===== src/rtl/seq_divider.sv =====
// Multi-cycle unsigned restoring divider: one trial subtract per clock, MSB first.
// Result bus is {remainder, quotient}; divide-by-zero completes immediately with E set.
module seq_divider #(
  parameter int WIDTH = 16
) (
  input  logic               clk,
  input  logic               rst,
  input  logic               start,
  input  logic [WIDTH-1:0]   inputP,
  input  logic [WIDTH-1:0]   inputQ,
  output logic [2*WIDTH-1:0] S,
  output logic               busy,
  output logic               done,
  output logic               E
);

  localparam int CW = $clog2(WIDTH);

  typedef enum logic [1:0] {IDLE, RUN, DONE} state_t;

  state_t             state_reg, state_next;
  logic [WIDTH-1:0]   rem_reg, rem_next;
  logic [WIDTH-1:0]   quo_reg, quo_next;
  logic [WIDTH-1:0]   div_reg, div_next;
  logic [CW-1:0]      count_reg, count_next;
  logic [2*WIDTH-1:0] s_reg, s_next;
  logic               e_reg, e_next;

  logic [WIDTH:0]     rem_shift;
  logic [WIDTH+1:0]   trial;
  logic               trial_ok;
  logic [WIDTH-1:0]   rem_step;
  logic [WIDTH-1:0]   quo_step;

  // One restoring step; an extra sign bit makes the borrow visible.
  assign rem_shift = {rem_reg, quo_reg[WIDTH-1]};
  assign trial     = {1'b0, rem_shift} - {2'b00, div_reg};
  assign trial_ok  = ~trial[WIDTH+1];
  assign quo_step  = {quo_reg[WIDTH-2:0], trial_ok};
  assign rem_step  = trial_ok ? trial[WIDTH-1:0] : rem_shift[WIDTH-1:0];

  always_comb begin
    state_next = state_reg;
    rem_next   = rem_reg;
    quo_next   = quo_reg;
    div_next   = div_reg;
    count_next = count_reg;
    s_next     = s_reg;
    e_next     = e_reg;
    case (state_reg)
      IDLE, DONE: begin
        state_next = IDLE;
        if (start) begin
          if (inputQ == '0) begin
            state_next = DONE;
            s_next     = {inputP, {WIDTH{1'b1}}};
            e_next     = 1'b1;
          end else begin
            state_next = RUN;
            rem_next   = '0;
            quo_next   = inputP;
            div_next   = inputQ;
            count_next = '0;
          end
        end
      end
      RUN: begin
        rem_next   = rem_step;
        quo_next   = quo_step;
        count_next = count_reg + 1'b1;
        if (count_reg == CW'(WIDTH - 1)) begin
          state_next = DONE;
          s_next     = {rem_step, quo_step};
          e_next     = 1'b0;
        end
      end
      default: state_next = IDLE;
    endcase
  end

  always_ff @(posedge clk or posedge rst) begin
    if (rst) begin
      state_reg <= IDLE;
      rem_reg   <= '0;
      quo_reg   <= '0;
      div_reg   <= '0;
      count_reg <= '0;
      s_reg     <= '0;
      e_reg     <= 1'b0;
    end else begin
      state_reg <= state_next;
      rem_reg   <= rem_next;
      quo_reg   <= quo_next;
      div_reg   <= div_next;
      count_reg <= count_next;
      s_reg     <= s_next;
      e_reg     <= e_next;
    end
  end

  assign S    = s_reg;
  assign E    = e_reg;
  assign busy = (state_reg == RUN);
  assign done = (state_reg == DONE);

endmodule


===== config.mk =====
export PLATFORM = asap7
export DESIGN_NAME = seq_divider
export DESIGN_NICKNAME = d
export VERILOG_FILES = /design/src/rtl/seq_divider.sv
export SDC_FILE = /design/constraint.sdc
export NUM_CORES = 1
export LEC_CHECK = 0
export BUFFER_PORTS_ARGS = -buffer_cell BUFx4_ASAP7_75t_R
export CAP_MARGIN = 15
export CORE_MARGIN = 1
export CORE_UTILIZATION = 60
export CORNER = BC
export CTS_CLUSTER_SIZE = 14
export DETAILED_ROUTE_END_ITERATION = 6
export PLACE_DENSITY = 0.83
export SKIP_CTS_REPAIR_TIMING = 1
export SLEW_MARGIN = 40
export SYNTH_ARGS = -nofsm -noshare
export SYNTH_HDL_FRONTEND = slang
export SYNTH_SLANG_ARGS = --single-unit

===== constraint.sdc =====
# times in ps, capacitances in fF
create_clock -name clk -period 320 [get_ports clk]
set_input_delay 32 -clock clk [delete_from_list [all_inputs] [get_ports clk]]
set_output_delay 32 -clock clk [all_outputs]
set_load 5 [all_outputs]

==> flow_summary.ini, run 1 <==
[run_status]
status = complete, no violations

[sta]
finalCritPeriodShare_pct = 88.25
tightest_slew_ps = 166.1
min_period_ps = 282.4
maxSlewHeadroom_pct = 48.10
hold_viol = 0
setup_tns_ps = 0
timing.fmax_ghz = 3.541
maxSlewViolCount = 0
clock_skew_ps = 3.229
setup_viol = 0
rsz0062_at_grt = no
whs_ps = 2.876

[critical_path]
reg2regPathDepth = 7
cp-end-kind = flip-flop
rrSetupSlack_ps = 38
r2r_start = count_reg[0]
required_ps = 356
path_class = reg2reg
r2r_end = S[17]
start_kind = flip-flop
crit_arrival_ps = 318
worst-path-max-fanout = 29

[yosys]
synthArstFlopShare_pct = 100.0
yosys_warnings = 1
yosysUniqueCellTypes = 42
synth_area_um2 = 80.66
postSynthAreaPerCell_um2 = 0.1472
synth_cells = 548
synth_seq_cells = 87
synth_ff_type = DFFASRHQNx1
yosysSeqAreaShare_pct = 40.89

[clock_network]
cts_tree = built
clock_latency_ps = 49
cts_root_buffer = BUFx4
clk_pin_slew_ps = 21
htree_levels = 3
cts_buffers = 9
clk_path_buf_depth = 2
cts_num_sinks = 87

[final_layout]
largest_reg_flops = 32
antenna_cells = 0
drive_above_1_share_pct = 35.47
synthToLayoutAreaGrowth_pct = 18.91
layout_common_cells = DFFASRHQNx1, TIEHIx1, BUFx4
stdcell_count = 800
postLayoutCellArea_um2 = 95.91
nets = 747

[detailed_routing]
drc_errors = 0
vias_per_cell = 7.480
dr_total_vias = 5984
wl_m4_um = 216
antenna_left = 0
firstDrtPassIters = 4
wl_um = 1701
first_iter_violations = 168
wire_per_inst_um = 2.126
wl_m3_um = 847
wl_m2_um = 598

[min_path]
hp-class = in2reg
min_path_cells = 2
worstHoldEndpoint = quo_reg[0]
min-delay-start = inputP[0]

[power_and_ir_drop]
ir_worst_vdd_uv = 9891
leakagePower_nw = 54.57
power_density_mw_per_mm2 = 30880
power_mw = 2.962

[floorplanning]
die_area_um2 = 184.8
coreArea_um2 = 131.0
row_count = 42
die_y_um = 13.59
die_w_um = 13.59
start_util_pct = 61.55
ios = 70

[place]
port_buffers = 69
gp_congestion = 0.5823
dp_hpwl_um = 1280
post-place-cells = 768
placed_area_um2 = 92.52

[flow_run]
maxCapViolCount = 0

[grt]
grt_pass1_vias = 5298
grt.overflow.total = 0
grt_max_degree = 68
grt_pass1_wl_um = 2689
grt_use_total_pct = 11.51
==> worst max path at each step <==
stage	to	slack [ps]	depth (start not counted)	startpoint
2_1_floorplan	S[22]	68	8	div_reg[12]
3_3_place_gp	S[18]	47	8	div_reg[6]
3_5_place_dp	S[29]	44	8	count_reg[0]
4_1_cts	S[18]	40	8	div_reg[6]
5_1_grt	S[18]	31	8	div_reg[6]
6_report	S[17]	38	7	count_reg[0]
==> worst max-delay path: stages (launching register included) <==
cell and delay, ps:
DFFASRHQNx1 61, OR4x1 38, OR3x1 25, AO22x1 40
BUFx6f 30, NAND2x1 22, AND4x2 27, OR3x1 11
==> Yosys cell counts, drive strengths merged, types with 10 or more instances <==
cell,instances,area share [%]
DFFASRHQN,87,41
INV,60,3.3
NAND2,44,4.8
AND3,34,3.7
AND2,29,3.2
BUF,29,3.0
OA21,28,3.5
OA211,27,3.9
AOI21,23,3.3
AO21,22,2.4
AO221,18,3.3
AOI22,17,3.1
OR3,17,1.8
XNOR2,16,3.3
OA31,12,3.3
OR2,11,1.2
AND4,10,1.3
==> final cells by class <==
class	instances	area (µm²)
sequential	87	32.98
clock inverter	4	0.5978
tap	84	2.449
inverter	60	2.639
timing repair buffer	95	9.258
multi-input combinational	371	42.56
tie	87	3.805
fill	669	35.14
clock buffer	12	1.618
==> routing by layer <==
metal	part of all wire, %	global-route usage [%]
M6	0	0
M7	0	0
M2	35	27.84
M5	2.3	3.101
M4	13	2.791
M3	50	22.79
==> per-stage QoR <==
step / setup WS, ps / util [%]
2_1_floorplan: 68.38 / -
3_3_place_gp: 47.41 / 70.61
3_5_place_dp: 44.45 / 70.61
4_1_cts: 39.61 / 72.30
5_1_grt: 31.20 / 73.19
6_report: 37.61 / 73.19
==> report_power, final <==
part,leakage [nW],total [mW],internal [mW],switching (mW)
Clock,1.68,0.293,0.140,0.153
Combinational,42.3,1.80,0.884,0.917
Sequential,10.6,0.868,0.669,0.199
==> cells by family after synthesis <==
logic type / after synthesis / synth area share (%)
flip-flops: 87 / 40.89
AO/OA/AOI/OAI: 184 / 29.43
adder cells (fa/ha/maj): 3 / 0.5785
other: 1 / 0.05423
buffers and inverters: 89 / 6.291
AND/OR/NAND/NOR: 161 / 18.11
XOR/XNOR: 23 / 4.646
(Power assumes the default switching activity.)
==> inputs of run 2 (changes only) <==
--- a/config.mk
+++ b/config.mk
@@ -5,6 +5,7 @@
 export SDC_FILE = /design/constraint.sdc
 export NUM_CORES = 1
 export LEC_CHECK = 0
+export ABC_AREA = 1
 export BUFFER_PORTS_ARGS = -buffer_cell BUFx4_ASAP7_75t_R
 export CAP_MARGIN = 15
 export CORE_MARGIN = 1
==> run 2 against run 1 <==
Register-to-register slack improved by 13 ps. Largest power group unchanged. Die area grew 3.0%. Maximum frequency grew 4.8%. Global-route usage shrank 0.10 points. Clock skew grew 0.63 ps. Sequential power is 3.7% higher.
==> flow_summary.ini, run 2 <==
[sta]
finalCritPeriodShare_pct = 84.18
maxSlewHeadroom_pct = 62.77
setup_viol = 0
maxSlewViolCount = 0
tightest_slew_ps = 119.2
hold_viol = 0
rsz0062_at_grt = no
clock_skew_ps = 3.855
min_period_ps = 269.4
setup_tns_ps = 0
timing.fmax_ghz = 3.712
whs_ps = 3.475

[clock_network]
clk_path_buf_depth = 2
cts_num_sinks = 87
htree_levels = 3
cts_root_buffer = BUFx4
cts_buffers = 9
clock_latency_ps = 50
clk_pin_slew_ps = 21
cts_tree = built

[power_and_ir_drop]
leakagePower_nw = 52.42
power_mw = 3.639
ir_worst_vdd_uv = 12030
power_density_mw_per_mm2 = 37380

[yosys]
synth_top_area_share_pct = 39.51
synth_seq_cells = 87
synth_common_cells = INVx1, DFFASRHQNx1, NOR2x1, OAI21x1, NAND2x1
synth_ff_type = DFFASRHQNx1
synth_area_um2 = 83.47
yosysSeqAreaShare_pct = 39.51
yosys_warnings = 1
yosysUniqueCellTypes = 28
synth_area_leaders = DFFASRHQNx1, NOR2x1, OAI21x1
synthArstFlopShare_pct = 100.0
synth_area_leader_cell = DFFASRHQNx1
synth_cells = 620
synth_most_common_cell = INVx1
postSynthAreaPerCell_um2 = 0.1346

[final_layout]
layout_common_cells = INVx1, DFFASRHQNx1, TIEHIx1
antenna_cells = 0
postLayoutCellArea_um2 = 97.35
drive_above_1_share_pct = 23.51
synthToLayoutAreaGrowth_pct = 16.63
nets = 805
layout_commonest_cell = INVx1
largest_reg_flops = 32
n_fill_cell = 673

[floorplanning]
die_w_um = 13.79
die_area_um2 = 190.3
coreArea_um2 = 136.0
die_y_um = 13.79
row_count = 43
ios = 70
start_util_pct = 61.35

[place]
dp_hpwl_um = 1385
port_buffers = 69
gp_congestion = 0.5775
placed_area_um2 = 95.27

[min_path]
hp-class = in2async

[grt]
grt_use_m2_pct = 27.13
grt_max_degree = 56
grt_use_m4_pct = 2.175
grt_pass1_wl_um = 2802
grt_use_total_pct = 11.41
grt.overflow.total = 0
gr-max-usage-layer = M2
grt_pass1_vias = 5553
grtUsagem3_pct = 22.80

[critical_path]
crit_slowest_cell = DFFASRHQNx1
cp-end-kind = flip-flop
worst-path-max-fanout = 7
required_ps = 355
rrSetupSlack_ps = 51
path_buf_inv = 2
start_kind = flip-flop
cp_slowest_stage_delay_ps = 63
path_cells = INVx2 > NAND2x2 > NAND2x2 > NOR2x1 > AND2x4 > AOI21x1 > OAI21x1 > BUFx3 > NOR2x1 > OAI21x1 > AOI22x1
crit_family = simple AND/OR/NAND/NOR gates
path_class = reg2reg
crit_arrival_ps = 304

[detailed_routing]
vias_per_cell = 6.947
firstDrtPassIters = 3
wl_um = 1730
dr_total_vias = 5974
wire_per_inst_um = 2.012
antenna_left = 0
first_iter_violations = 150
drc_errors = 0

[run_status]
status = complete, no violations

[flow_run]
maxCapViolCount = 0
==> run 2: changes by cell type in the layout (fill, tap and decap cells not counted), sizes merged, moves of 13 or more <==
| cell | delta |
|---|---|
| AO32 | +13 |
| AOI21 | +16 |
| OA21 | -27 |
| OR3 | -17 |
| NOR2 | +75 |
| BUF | -13 |
| AO221 | -18 |
| AND3 | -17 |
| OAI21 | +41 |
| OA211 | -27 |
| INV | +48 |
==> run 2: path summary, 6_finish.rpt <==
kind,from,cells past startpoint,to
setup reg to reg,rem_reg[5],11,S[18]
hold reg to reg,quo_reg[10],1,S[11]
min in group clk,inputQ[7],3,div_reg[7]
hold / removal,rst,2,S[4]
max in group asynchronous,rst,3,div_reg[6]
setup / recovery,rem_reg[5],11,S[18]
==> run 2: stage by stage <==
stage / std cells / worst slack, ps / util [%]
6_report: 860 / 50.63 / 71.56
5_1_grt: 860 / 40.03 / 71.56
4_1_cts: 858 / 52.92 / 71.45
3_5_place_dp: 842 / 57.25 / 70.02
3_3_place_gp: 842 / 64.07 / 70.02
2_1_floorplan: 706 / 84.07 / -
==> run 2: area by class of cell <==
class / count / area (µm²) / area share (%)
Clock buffer: 12 / 1.298 / 1.333
Clock inverter: 4 / 0.6415 / 0.6590
Inverter: 108 / 4.841 / 4.972
Multi-Input combinational cell: 394 / 42.95 / 44.12
Sequential cell: 87 / 32.98 / 33.88
Tap cell: 86 / 2.508 / 2.576
Tie cell: 87 / 3.805 / 3.909
Timing Repair Buffer: 82 / 8.325 / 8.552
==> run 2: per-layer routing <==
layer  wire [µm]  up-vias  part of all wire (%)
M3           871      476                    50
M5            67        0                   3.9
M6             0        0                     0
M4           204       60                    12
M2           586     3236                    34
M7             0        -                     0
M1             -     2202                     -
==> run 2: logic make-up after synthesis <==
kind of cell               count (synthesis)  share of synthesized area (%)
AOI/OAI and AO/OA                        170                          23.56
xor gates and xnor gates                  33                          6.358
adders and majority gates                  2                         0.4017
buffers and inverters                    138                          9.048
DFF                                       87                          39.51
other                                      1                        0.05240
and+or+nand+nor                          189                          21.07
==> run 2: where the power goes <==
part | switching [mW] | leakage (nW) | internal, mW | total, mW
Sequential | 0.227 | 10.3 | 0.674 | 0.900
Clock | 0.153 | 1.34 | 0.107 | 0.260
Combinational | 1.46 | 40.8 | 1.02 | 2.48
Total | 1.84 | 52.4 | 1.80 | 3.64
